File: config.mk
export PLATFORM = ihp-sg13g2
export DESIGN_NAME = pid_loop_sequencer_flat
export DESIGN_NICKNAME = d
export VERILOG_FILES = /design/src/rtl/pid_loop_sequencer_if.sv /design/src/rtl/pid_loop_sequencer.sv /design/src/flat_wrapper.sv
export SDC_FILE = /design/constraint.sdc
export NUM_CORES = 1
export LEC_CHECK = 0
export BUFFER_PORTS_ARGS = -buffer_cell sg13g2_buf_2
export CORE_ASPECT_RATIO = 1.2
export CORE_MARGIN = 24
export CORE_UTILIZATION = 53
export CTS_BUF_LIST = sg13g2_buf_8 sg13g2_buf_16
export DETAILED_ROUTE_END_ITERATION = 10
export GPL_TIMING_DRIVEN = 0
export PLACE_DENSITY_LB_ADDON = 0.15
export SYNTH_ARGS = -nofsm -noshare
export SYNTH_HDL_FRONTEND = slang
export SYNTH_SLANG_ARGS = --single-unit
File: constraint.sdc
create_clock -name clk_i -period 4.7 [get_ports clk_i]
set_input_delay 0.94 -clock clk_i [delete_from_list [all_inputs] [get_ports clk_i]]
set_output_delay 0.94 -clock clk_i [all_outputs]
set_load 0.05 [all_outputs]
File: src/rtl/pid_loop_sequencer_if.sv
// Signal bundle between the host control registers, the PID datapath and
// the loop sequencer. The sequencer attaches through the slave modport.
interface pid_loop_sequencer_if;
    logic        start;
    logic        abort;
    logic [31:0] target_in;
    logic [31:0] p_meas;
    logic        pid_rst_n;
    logic [31:0] pid_target;
    logic        busy;
    logic        settled;
    logic        done;
    logic        fault;

    modport master (
        output start, abort, target_in, p_meas,
        input  pid_rst_n, pid_target, busy, settled, done, fault
    );

    modport slave (
        input  start, abort, target_in, p_meas,
        output pid_rst_n, pid_target, busy, settled, done, fault
    );
endinterface

File: src/rtl/pid_loop_sequencer.sv
// Optical-power PID loop sequencer: start-up, setpoint ramp, settle detection,
// hold and fault shutdown. Setpoints and power are unsigned Q9.23.
module pid_loop_sequencer #(
    parameter int          TICK_DIV   = 100,
    parameter logic [31:0] RAMP_STEP  = 32'd8389,
    parameter logic [31:0] SETTLE_TOL = 32'd4194,
    parameter int          SETTLE_CNT = 16,
    parameter logic [15:0] TIMEOUT    = 16'd1000
) (
    input  logic                clk_i,
    input  logic                rst_n_i,
    pid_loop_sequencer_if.slave seq_io
);

    localparam logic [2:0] S_IDLE   = 3'd0;
    localparam logic [2:0] S_RAMP   = 3'd1;
    localparam logic [2:0] S_SETTLE = 3'd2;
    localparam logic [2:0] S_HOLD   = 3'd3;
    localparam logic [2:0] S_FAULT  = 3'd4;

    localparam int            TW        = $clog2(TICK_DIV);
    localparam logic [TW-1:0] TICK_LAST = TW'(TICK_DIV - 1);
    localparam logic [7:0]    BAND_DONE = 8'(SETTLE_CNT);

    logic [2:0]    state_q, state_d;
    logic [TW-1:0] tick_cnt_q, tick_cnt_d;
    logic [7:0]    band_cnt_q, band_cnt_d;
    logic [15:0]   timeout_cnt_q, timeout_cnt_d;
    logic [31:0]   tgt_q, tgt_d;
    logic [31:0]   pid_target_q, pid_target_d;
    logic          pid_rst_n_q, pid_rst_n_d;
    logic          busy_q, busy_d;
    logic          settled_q, settled_d;
    logic          done_q, done_d;
    logic          fault_q, fault_d;

    logic        tick;
    logic [31:0] p_diff;
    logic        in_band;
    logic        ramp_up;
    logic [31:0] ramp_gap;
    logic [31:0] ramp_next;
    logic [7:0]  band_inc;
    logic [15:0] timeout_inc;

    assign tick     = (tick_cnt_q == TICK_LAST);
    assign p_diff   = (seq_io.p_meas >= pid_target_q) ? (seq_io.p_meas - pid_target_q)
                                                      : (pid_target_q - seq_io.p_meas);
    assign in_band  = (p_diff <= SETTLE_TOL);

    // The remaining gap is measured before stepping, so the step never overshoots or wraps.
    assign ramp_up   = (tgt_q >= pid_target_q);
    assign ramp_gap  = ramp_up ? (tgt_q - pid_target_q) : (pid_target_q - tgt_q);
    assign ramp_next = (ramp_gap <= RAMP_STEP) ? tgt_q
                     : (ramp_up ? (pid_target_q + RAMP_STEP) : (pid_target_q - RAMP_STEP));

    assign band_inc    = band_cnt_q + 8'd1;
    assign timeout_inc = timeout_cnt_q + 16'd1;

    always_comb begin
        state_d       = state_q;
        tick_cnt_d    = tick ? '0 : (tick_cnt_q + TW'(1));
        band_cnt_d    = band_cnt_q;
        timeout_cnt_d = timeout_cnt_q;
        tgt_d         = tgt_q;
        pid_target_d  = pid_target_q;
        pid_rst_n_d   = pid_rst_n_q;
        busy_d        = busy_q;
        settled_d     = settled_q;
        done_d        = 1'b0;
        fault_d       = fault_q;

        case (state_q)
            S_IDLE: begin
                tick_cnt_d = '0;
                if (seq_io.start) begin
                    tgt_d       = seq_io.target_in;
                    state_d     = S_RAMP;
                    pid_rst_n_d = 1'b1;
                    busy_d      = 1'b1;
                end
            end
            S_RAMP: begin
                if (tick) begin
                    pid_target_d = ramp_next;
                    if (ramp_next == tgt_q) begin
                        state_d       = S_SETTLE;
                        band_cnt_d    = '0;
                        timeout_cnt_d = '0;
                    end
                end
            end
            S_SETTLE: begin
                if (tick) begin
                    band_cnt_d = in_band ? band_inc : 8'd0;
                    // Settling takes precedence over a timeout landing on the same tick.
                    if (in_band && (band_inc == BAND_DONE)) begin
                        state_d   = S_HOLD;
                        done_d    = 1'b1;
                        settled_d = 1'b1;
                        busy_d    = 1'b0;
                    end else begin
                        timeout_cnt_d = timeout_inc;
                        if (timeout_inc == TIMEOUT) begin
                            state_d      = S_FAULT;
                            pid_rst_n_d  = 1'b0;
                            pid_target_d = '0;
                            busy_d       = 1'b0;
                            fault_d      = 1'b1;
                        end
                    end
                end
            end
            S_HOLD: begin
                if (tick) begin
                    settled_d = in_band;
                end
                if (seq_io.start) begin
                    tgt_d      = seq_io.target_in;
                    state_d    = S_RAMP;
                    busy_d     = 1'b1;
                    settled_d  = 1'b0;
                    tick_cnt_d = '0;
                end
            end
            S_FAULT: begin
                tick_cnt_d = '0;
            end
            default: begin
                state_d = S_IDLE;
            end
        endcase

        if (seq_io.abort) begin
            state_d       = S_IDLE;
            tick_cnt_d    = '0;
            band_cnt_d    = '0;
            timeout_cnt_d = '0;
            tgt_d         = '0;
            pid_target_d  = '0;
            pid_rst_n_d   = 1'b0;
            busy_d        = 1'b0;
            settled_d     = 1'b0;
            done_d        = 1'b0;
            fault_d       = 1'b0;
        end
    end

    always_ff @(posedge clk_i or negedge rst_n_i) begin
        if (!rst_n_i) begin
            state_q       <= S_IDLE;
            tick_cnt_q    <= '0;
            band_cnt_q    <= '0;
            timeout_cnt_q <= '0;
            tgt_q         <= '0;
            pid_target_q  <= '0;
            pid_rst_n_q   <= 1'b0;
            busy_q        <= 1'b0;
            settled_q     <= 1'b0;
            done_q        <= 1'b0;
            fault_q       <= 1'b0;
        end else begin
            state_q       <= state_d;
            tick_cnt_q    <= tick_cnt_d;
            band_cnt_q    <= band_cnt_d;
            timeout_cnt_q <= timeout_cnt_d;
            tgt_q         <= tgt_d;
            pid_target_q  <= pid_target_d;
            pid_rst_n_q   <= pid_rst_n_d;
            busy_q        <= busy_d;
            settled_q     <= settled_d;
            done_q        <= done_d;
            fault_q       <= fault_d;
        end
    end

    assign seq_io.pid_rst_n  = pid_rst_n_q;
    assign seq_io.pid_target = pid_target_q;
    assign seq_io.busy       = busy_q;
    assign seq_io.settled    = settled_q;
    assign seq_io.done       = done_q;
    assign seq_io.fault      = fault_q;

endmodule
File: src/flat_wrapper.sv
// flat-port wrapper written by rule: the top's interface ports become plain ports
module pid_loop_sequencer_flat 
#(
    parameter int          TICK_DIV   = 100,
    parameter logic [31:0] RAMP_STEP  = 32'd8389,
    parameter logic [31:0] SETTLE_TOL = 32'd4194,
    parameter int          SETTLE_CNT = 16,
    parameter logic [15:0] TIMEOUT    = 16'd1000
)
  (clk_i, rst_n_i, seq_io_start, seq_io_abort, seq_io_target_in, seq_io_p_meas, seq_io_pid_rst_n, seq_io_pid_target, seq_io_busy, seq_io_settled, seq_io_done, seq_io_fault);
  pid_loop_sequencer_if seq_io_i ();
  input  logic clk_i;
  input  logic rst_n_i;
  input wire logic [$bits(seq_io_i.start)-1:0] seq_io_start;
  input wire logic [$bits(seq_io_i.abort)-1:0] seq_io_abort;
  input wire logic [$bits(seq_io_i.target_in)-1:0] seq_io_target_in;
  input wire logic [$bits(seq_io_i.p_meas)-1:0] seq_io_p_meas;
  output wire logic [$bits(seq_io_i.pid_rst_n)-1:0] seq_io_pid_rst_n;
  output wire logic [$bits(seq_io_i.pid_target)-1:0] seq_io_pid_target;
  output wire logic [$bits(seq_io_i.busy)-1:0] seq_io_busy;
  output wire logic [$bits(seq_io_i.settled)-1:0] seq_io_settled;
  output wire logic [$bits(seq_io_i.done)-1:0] seq_io_done;
  output wire logic [$bits(seq_io_i.fault)-1:0] seq_io_fault;
  assign seq_io_i.start = seq_io_start;
  assign seq_io_i.abort = seq_io_abort;
  assign seq_io_i.target_in = seq_io_target_in;
  assign seq_io_i.p_meas = seq_io_p_meas;
  assign seq_io_pid_rst_n = seq_io_i.pid_rst_n;
  assign seq_io_pid_target = seq_io_i.pid_target;
  assign seq_io_busy = seq_io_i.busy;
  assign seq_io_settled = seq_io_i.settled;
  assign seq_io_done = seq_io_i.done;
  assign seq_io_fault = seq_io_i.fault;
  pid_loop_sequencer #(.TICK_DIV(TICK_DIV), .RAMP_STEP(RAMP_STEP), .SETTLE_TOL(SETTLE_TOL), .SETTLE_CNT(SETTLE_CNT), .TIMEOUT(TIMEOUT)) u_core (.clk_i(clk_i), .rst_n_i(rst_n_i), .seq_io(seq_io_i));
endmodule
==> reports/qor.yml, run 1 <==
synth.largest_area_cell: "dfrbpq_1"
vdd_drop_max_v: 0.00546
clock_path_buffers: 2
fmax_ghz: 0.221
design_area_mm2: 0.0313
start_util: 0.542
cts_max_level: 4
r2r-end: "u_core.band_cnt_q[5]"
gp_congestion: 0.561
grt_pass1_wl_um: 130000
synth_fp_nets: 2566
hold_violations: 0
tightest_slew_ns: 0.444
synth_most_common_cell: "nand2_1"
holdCritPathClass: "flop to flop"
endpoint_kind: "flop"
drv_slew: 0
die_area_mm2: 0.0789
drt_iter0_drc: 2168
finalSetupViolCount: 0
ys_warn_count: 1
ant_nets: 0
drc: 0
core_area_mm2: 0.0529
power_mw: 5.77
hp-start: "u_core.tick_cnt_q[0]"
routed_wirelength_um: 86900
reg2reg_from: "u_core.seq_io.pid_target[5]"
fin_nets: 2808
cts_made_buffers: 17
max_stage_delay_ns: 0.25
drive_above_1_share: 0.113
skew_ns: 0.0215
grt_start_max_net_pins: 17
ctsHoldBuffers: 0
reg2reg_slack_ns: 0.31
port_buffers: 76
power_density_mw_per_mm2: 184
diodes: 0
die_height_um: 303
routedWlPerCell_um: 31.6
nWellTaps: 0
dieWidth_um: 260
top_layer: "Metal5"
clock_latency_ns: 0.32
path_common_cell: "buf_8"
synth_top_area_frac: 0.176
ys_top_cells_by_count: "261 x nand2_1, 239 x o21ai_1, 208 x nor2_1"
critical_path_class: "primary input to flop"
status: "complete, but fails checks"
postPlaceCellArea_mm2: 0.0304
min_to: "u_core.tick_cnt_q[0]"
viasPerCell: 7.16
min_delay_path_depth: 1
wl_metal3_um: 35900
reg2regPathDepth: 30
cp-startpoint: "seq_io_p_meas[8]"
cellLeakagePower_nw: 1480
ys_seq_area_frac: 0.176
critPathBufInv: 13
min_period_ns: 4.52
grt_overflow: 0
dp.final_hpwl_um: 73500
crit_path_top_delay_cell: "or3_1"
areaGrowthSynthToFinish_pct: 9.08
ys_top_cells_by_area: "dfrbpq_1 18%, o21ai_1 7.6%, nand2_1 6.6%"
grt_antenna_before_repair: 0
vias: 19700
grt_setup_unrepaired: "no"
fanout_violations: 1
crit_required_ns: 4.87
num_rows: 66
clock-sinks: 103
cap_viol_max_count: 0
cp_max_fo: 8
synth_cells: 2498
wl_metal2_um: 37700
synth_flop_cell: "dfrbpq_1"
io-pin-count: 105
ys_types: 40
tns_ns: 0
clk_pin_slew_ns: 0.03
route.metal4.wl_um: 12700
grt_pass1_vias: 18500
cts-root-buf: "buf_8"
crit_family: "buffers and inverters"
yosys_register_bits: 103
start_kind: "primary input"
cts_tree: "built"
finalCritPeriodShare: 0.961
slew_headroom: 0.823
violations: "fanout limit"
syn_area_mm2: 0.0287
worstPathArrival_ns: 4.68
track_usage: 0.141
avgSynthCellArea_um2: 11.5
dr.pass1.iters: 7
hold_ws_ns: 0.278
-- power by group --
part           total, mW  internal (mW)  switching [mW]
logic               3.63           1.48            2.15
registers           1.32           1.30          0.0209
clock network      0.814          0.517           0.296
-- metrics by stage --
stage               worst slack (ns)   util  instances
global route                  0.0204  0.591       2747
floorplan                       1.15      -       2498
global placement               0.315  0.555       2574
finish                         0.181  0.591       2747
detailed placement            -0.325  0.575       2720
CTS                           0.0253  0.590       2746
-- logic make-up after synthesis --
| group | after synthesis | share of synthesized area |
|---|---|---|
| compound gates | 634 | 0.231 |
| xor+xnor | 106 | 0.0536 |
| simple gates | 1196 | 0.375 |
| buf+inv | 410 | 0.134 |
| mux | 49 | 0.0310 |
| flops | 103 | 0.176 |
-- how the worst max path moves through the flow --
stage | cells past startpoint | endpoint | slack (ns)
4_1_cts | 29 | u_core.seq_io.pid_target[5] | 0.03
2_1_floorplan | 24 | u_core.seq_io.pid_target[6] | 1.15
3_5_place_dp | 29 | u_core.seq_io.pid_target[28] | -0.32
3_3_place_gp | 22 | u_core.seq_io.busy | 0.32
5_1_grt | 29 | u_core.seq_io.pid_target[5] | 0.02
6_report | 29 | u_core.seq_io.pid_target[8] | 0.18
-- layer usage --
layer   up-vias  global-route usage
Metal1     9191                   -
Metal2     9043               0.333
Metal3     1395               0.208
Metal4       47              0.0370
Metal5        -             0.00260
-- cell usage in the layout, fill, tap and decap left out, types with 16 or more instances in the layout --
cell type,count
nand2b_1,107
a22oi_1,40
buf_1,275
dfrbpq_1,103
buf_8,33
and4_1,16
or2_1,41
or3_1,35
inv_1,107
nor3_1,60
nor2b_1,76
nor2_1,208
a21o_1,80
nand3_1,147
nand2_1,261
and2_1,78
buf_4,50
xnor2_1,61
nand3b_1,20
and3_1,25
buf_16,16
a221oi_1,87
nand4_1,48
o21ai_1,239
buf_2,175
xor2_1,45
mux2_1,49
nor4_1,39
a21oi_1,180
-- flip-flops by register name (all words and copies together) (netlist names) --
name                      flops
u_core.seq_io.pid_target     32
u_core.tgt_q                 32
u_core.timeout_cnt_q         16
u_core.band_cnt_q             8
u_core.tick_cnt_q             7
u_core.state_q                3
u_core.seq_io.busy            1
u_core.seq_io.done            1
u_core.seq_io.fault           1
u_core.seq_io.pid_rst_n       1
u_core.seq_io.settled         1
-- area by class of cell --
| type | instances | area (um^2) |
|---|---|---|
| buffer | 309 | 3290 |
| clock buffer | 17 | 749 |
| clock inverter | 9 | 49.0 |
| fill | 3196 | 21600 |
| inverter | 101 | 555 |
| multi-input combinational | 1985 | 19800 |
| sequential | 103 | 5050 |
| timing repair buffer | 223 | 1780 |
-- worst reg2reg max path, delay by kind of cell, from the launching register on --
kind | cells | stage delay [ns]
AO/OA/AOI/OAI | 8 | 0.96
flip-flops | 1 | 0.21
AND/OR/NAND/NOR | 6 | 0.95
buffers and inverters | 16 | 2.13
-- what timing repair did --
item                                    4_1_cts  5_1_grt
pin swaps                                     0        0
gates resized for setup                       2        9
setup buffers                                 0        1
endpoints found under the setup margin        4       53
Power figures use the tool's default switching activity.
==> inputs of run 2 (changes only) <==
RECOVER_POWER = 25   (was default)
==> run 2 against run 1 <==
Net effect: the flow still finishes with violations (fanout limit); sequential power about the same; total power is essentially flat; clock power about the same; largest cell class unchanged; final area about the same; highest routed layer unchanged.
==> reports/qor.yml, run 2 (synthesized netlist as in run 1, its figures left out) <==
finalSetupViolCount: 0
worstPathArrival_ns: 4.68
design_area_mm2: 0.0313
diodes: 0
clock-sinks: 103
p_int_mw: 3.30
cellLeakagePower_nw: 1480
power_mw: 5.77
switching_power_mw: 2.46
tightest_slew_ns: 0.444
fanout_violations: 1
crit_path_top_delay_cell: "or3_1"
dr.pass1.iters: 7
clock_latency_ns: 0.32
fillers: 3197
grt_setup_unrepaired: "no"
p_seq_frac: 0.229
fin_nets: 2808
start_kind: "primary input"
start_util: 0.542
cts_made_buffers: 17
track_usage: 0.141
vias: 19700
routedWlPerCell_um: 31.6
skew_ns: 0.0213
status: "complete, but fails checks"
endpoint_kind: "flop"
drt_iter0_drc: 2168
dp_cells: 2720
final_cell_mix: "276 x buf_1, 261 x nand2_1, 239 x o21ai_1"
viasPerCell: 7.16
vdd_drop_max_v: 0.00546
cp_max_fo: 8
mostFrequentLayoutCell: "buf_1"
clock_path_buffers: 2
power_density_mw_per_mm2: 184
dp.final_hpwl_um: 73500
io-pin-count: 105
grt_pass1_vias: 18500
regArea_mm2: 0.00505
nWellTaps: 0
multi_input_area_mm2: 0.0198
clk_pin_slew_ns: 0.03
drc: 0
hold_violations: 0
postPlaceCellArea_mm2: 0.0304
cts_tree: "built"
gp_congestion: 0.561
die_area_mm2: 0.0789
holdCritPathClass: "flop to flop"
violations: "fanout limit"
cap_viol_max_count: 0
slew_headroom: 0.823
min_period_ns: 4.52
cts-root-buf: "buf_8"
cts_max_level: 4
core_area_mm2: 0.0529
grt_antenna_before_repair: 0
finalCritPeriodShare: 0.961
path_common_cell: "buf_8"
hold_ws_ns: 0.278
crit_required_ns: 4.87
die_height_um: 303
max_stage_delay_ns: 0.25
grt_pass1_wl_um: 130000
drive_above_1_share: 0.113
critical_path_class: "primary input to flop"
num_rows: 66
routed_wirelength_um: 86800
port_buffers: 76
ant_nets: 0
drv_slew: 0
fmax_ghz: 0.221
clkPwrFrac: 0.141
grt_start_max_net_pins: 17
final_cells: 2747
power.share.switching: 0.427
areaGrowthSynthToFinish_pct: 9.07
grt_overflow: 0
dieWidth_um: 260
combPwrFrac: 0.630
-- run 2: changes by cell type in the layout (fill, tap and decap cells not counted) --
| cell | delta |
|---|---|
| buf_1 | +1 |
| buf_2 | -1 |
-- run 2: area by class of cell --
| type | count | area share |
|---|---|---|
| inverters | 101 | 0.0177 |
| multi-input cells | 1985 | 0.634 |
| repair buffers | 223 | 0.0568 |
| plain buffers | 309 | 0.105 |
| flip-flops and latches | 103 | 0.161 |
| clock buffers | 17 | 0.0239 |
| clock inverters | 9 | 0.00157 |
-- run 2: repair_timing --
action | 4_1_cts | 5_1_grt
setup endpoints to repair | 4 | 53
hold buffers | 0 | 0
setup buffers | 0 | 1
gates cloned | 0 | 0
gates resized for setup | 2 | 9
-- run 2: per-stage QoR --
step                      setup TNS (ns)  worst slack (ns)   util
after floorplan                        0              1.15      -
after global placement                 0             0.315  0.555
after detailed placement           -7.87            -0.325  0.575
after CTS                              0            0.0253  0.590
after global routing                   0            0.0204  0.591
final                                  0             0.181  0.591
-- run 2: final timing paths --
kind / startpoint / to / slack, ns / cells past startpoint
max: seq_io_p_meas[8] / u_core.seq_io.pid_target[8] / 0.18 / 29
min: u_core.tick_cnt_q[0] / u_core.tick_cnt_q[0] / 0.28 / 1
max reg2reg: u_core.seq_io.pid_target[5] / u_core.band_cnt_q[5] / 0.31 / 30
min reg2reg: u_core.tick_cnt_q[0] / u_core.tick_cnt_q[0] / 0.28 / 1
max in group asynchronous: rst_n_i / u_core.tgt_q[14] / 2.87 / 5
min in group asynchronous: rst_n_i / u_core.tgt_q[27] / 1.21 / 3
-- run 2: per-layer routing --
metal | up-vias | GRT usage | routed length, um
Metal5 | - | 0.00260 | 655
Metal3 | 1391 | 0.208 | 35900
Metal4 | 51 | 0.0370 | 12700
Metal1 | 9193 | - | -
Metal2 | 9037 | 0.333 | 37600
-- run 2: critical path: cells and delay by family --
kind	cells	cell delay [ns]
buffers and inverters	13	1.64
AOI/OAI and AO/OA	6	0.71
xor gates and xnor gates	1	0.15
and+or+nand+nor	9	1.20
-- run 2: power groups by stage --
stage	clock, mW	combinational (mW)	sequential (mW)
finish	0.813	3.63	1.32
global placement	0	3.26	1.34
global route	0.862	3.88	1.33
CTS	0.826	3.50	1.32
floorplan	0	2.51	1.36
detailed placement	0	3.48	1.34
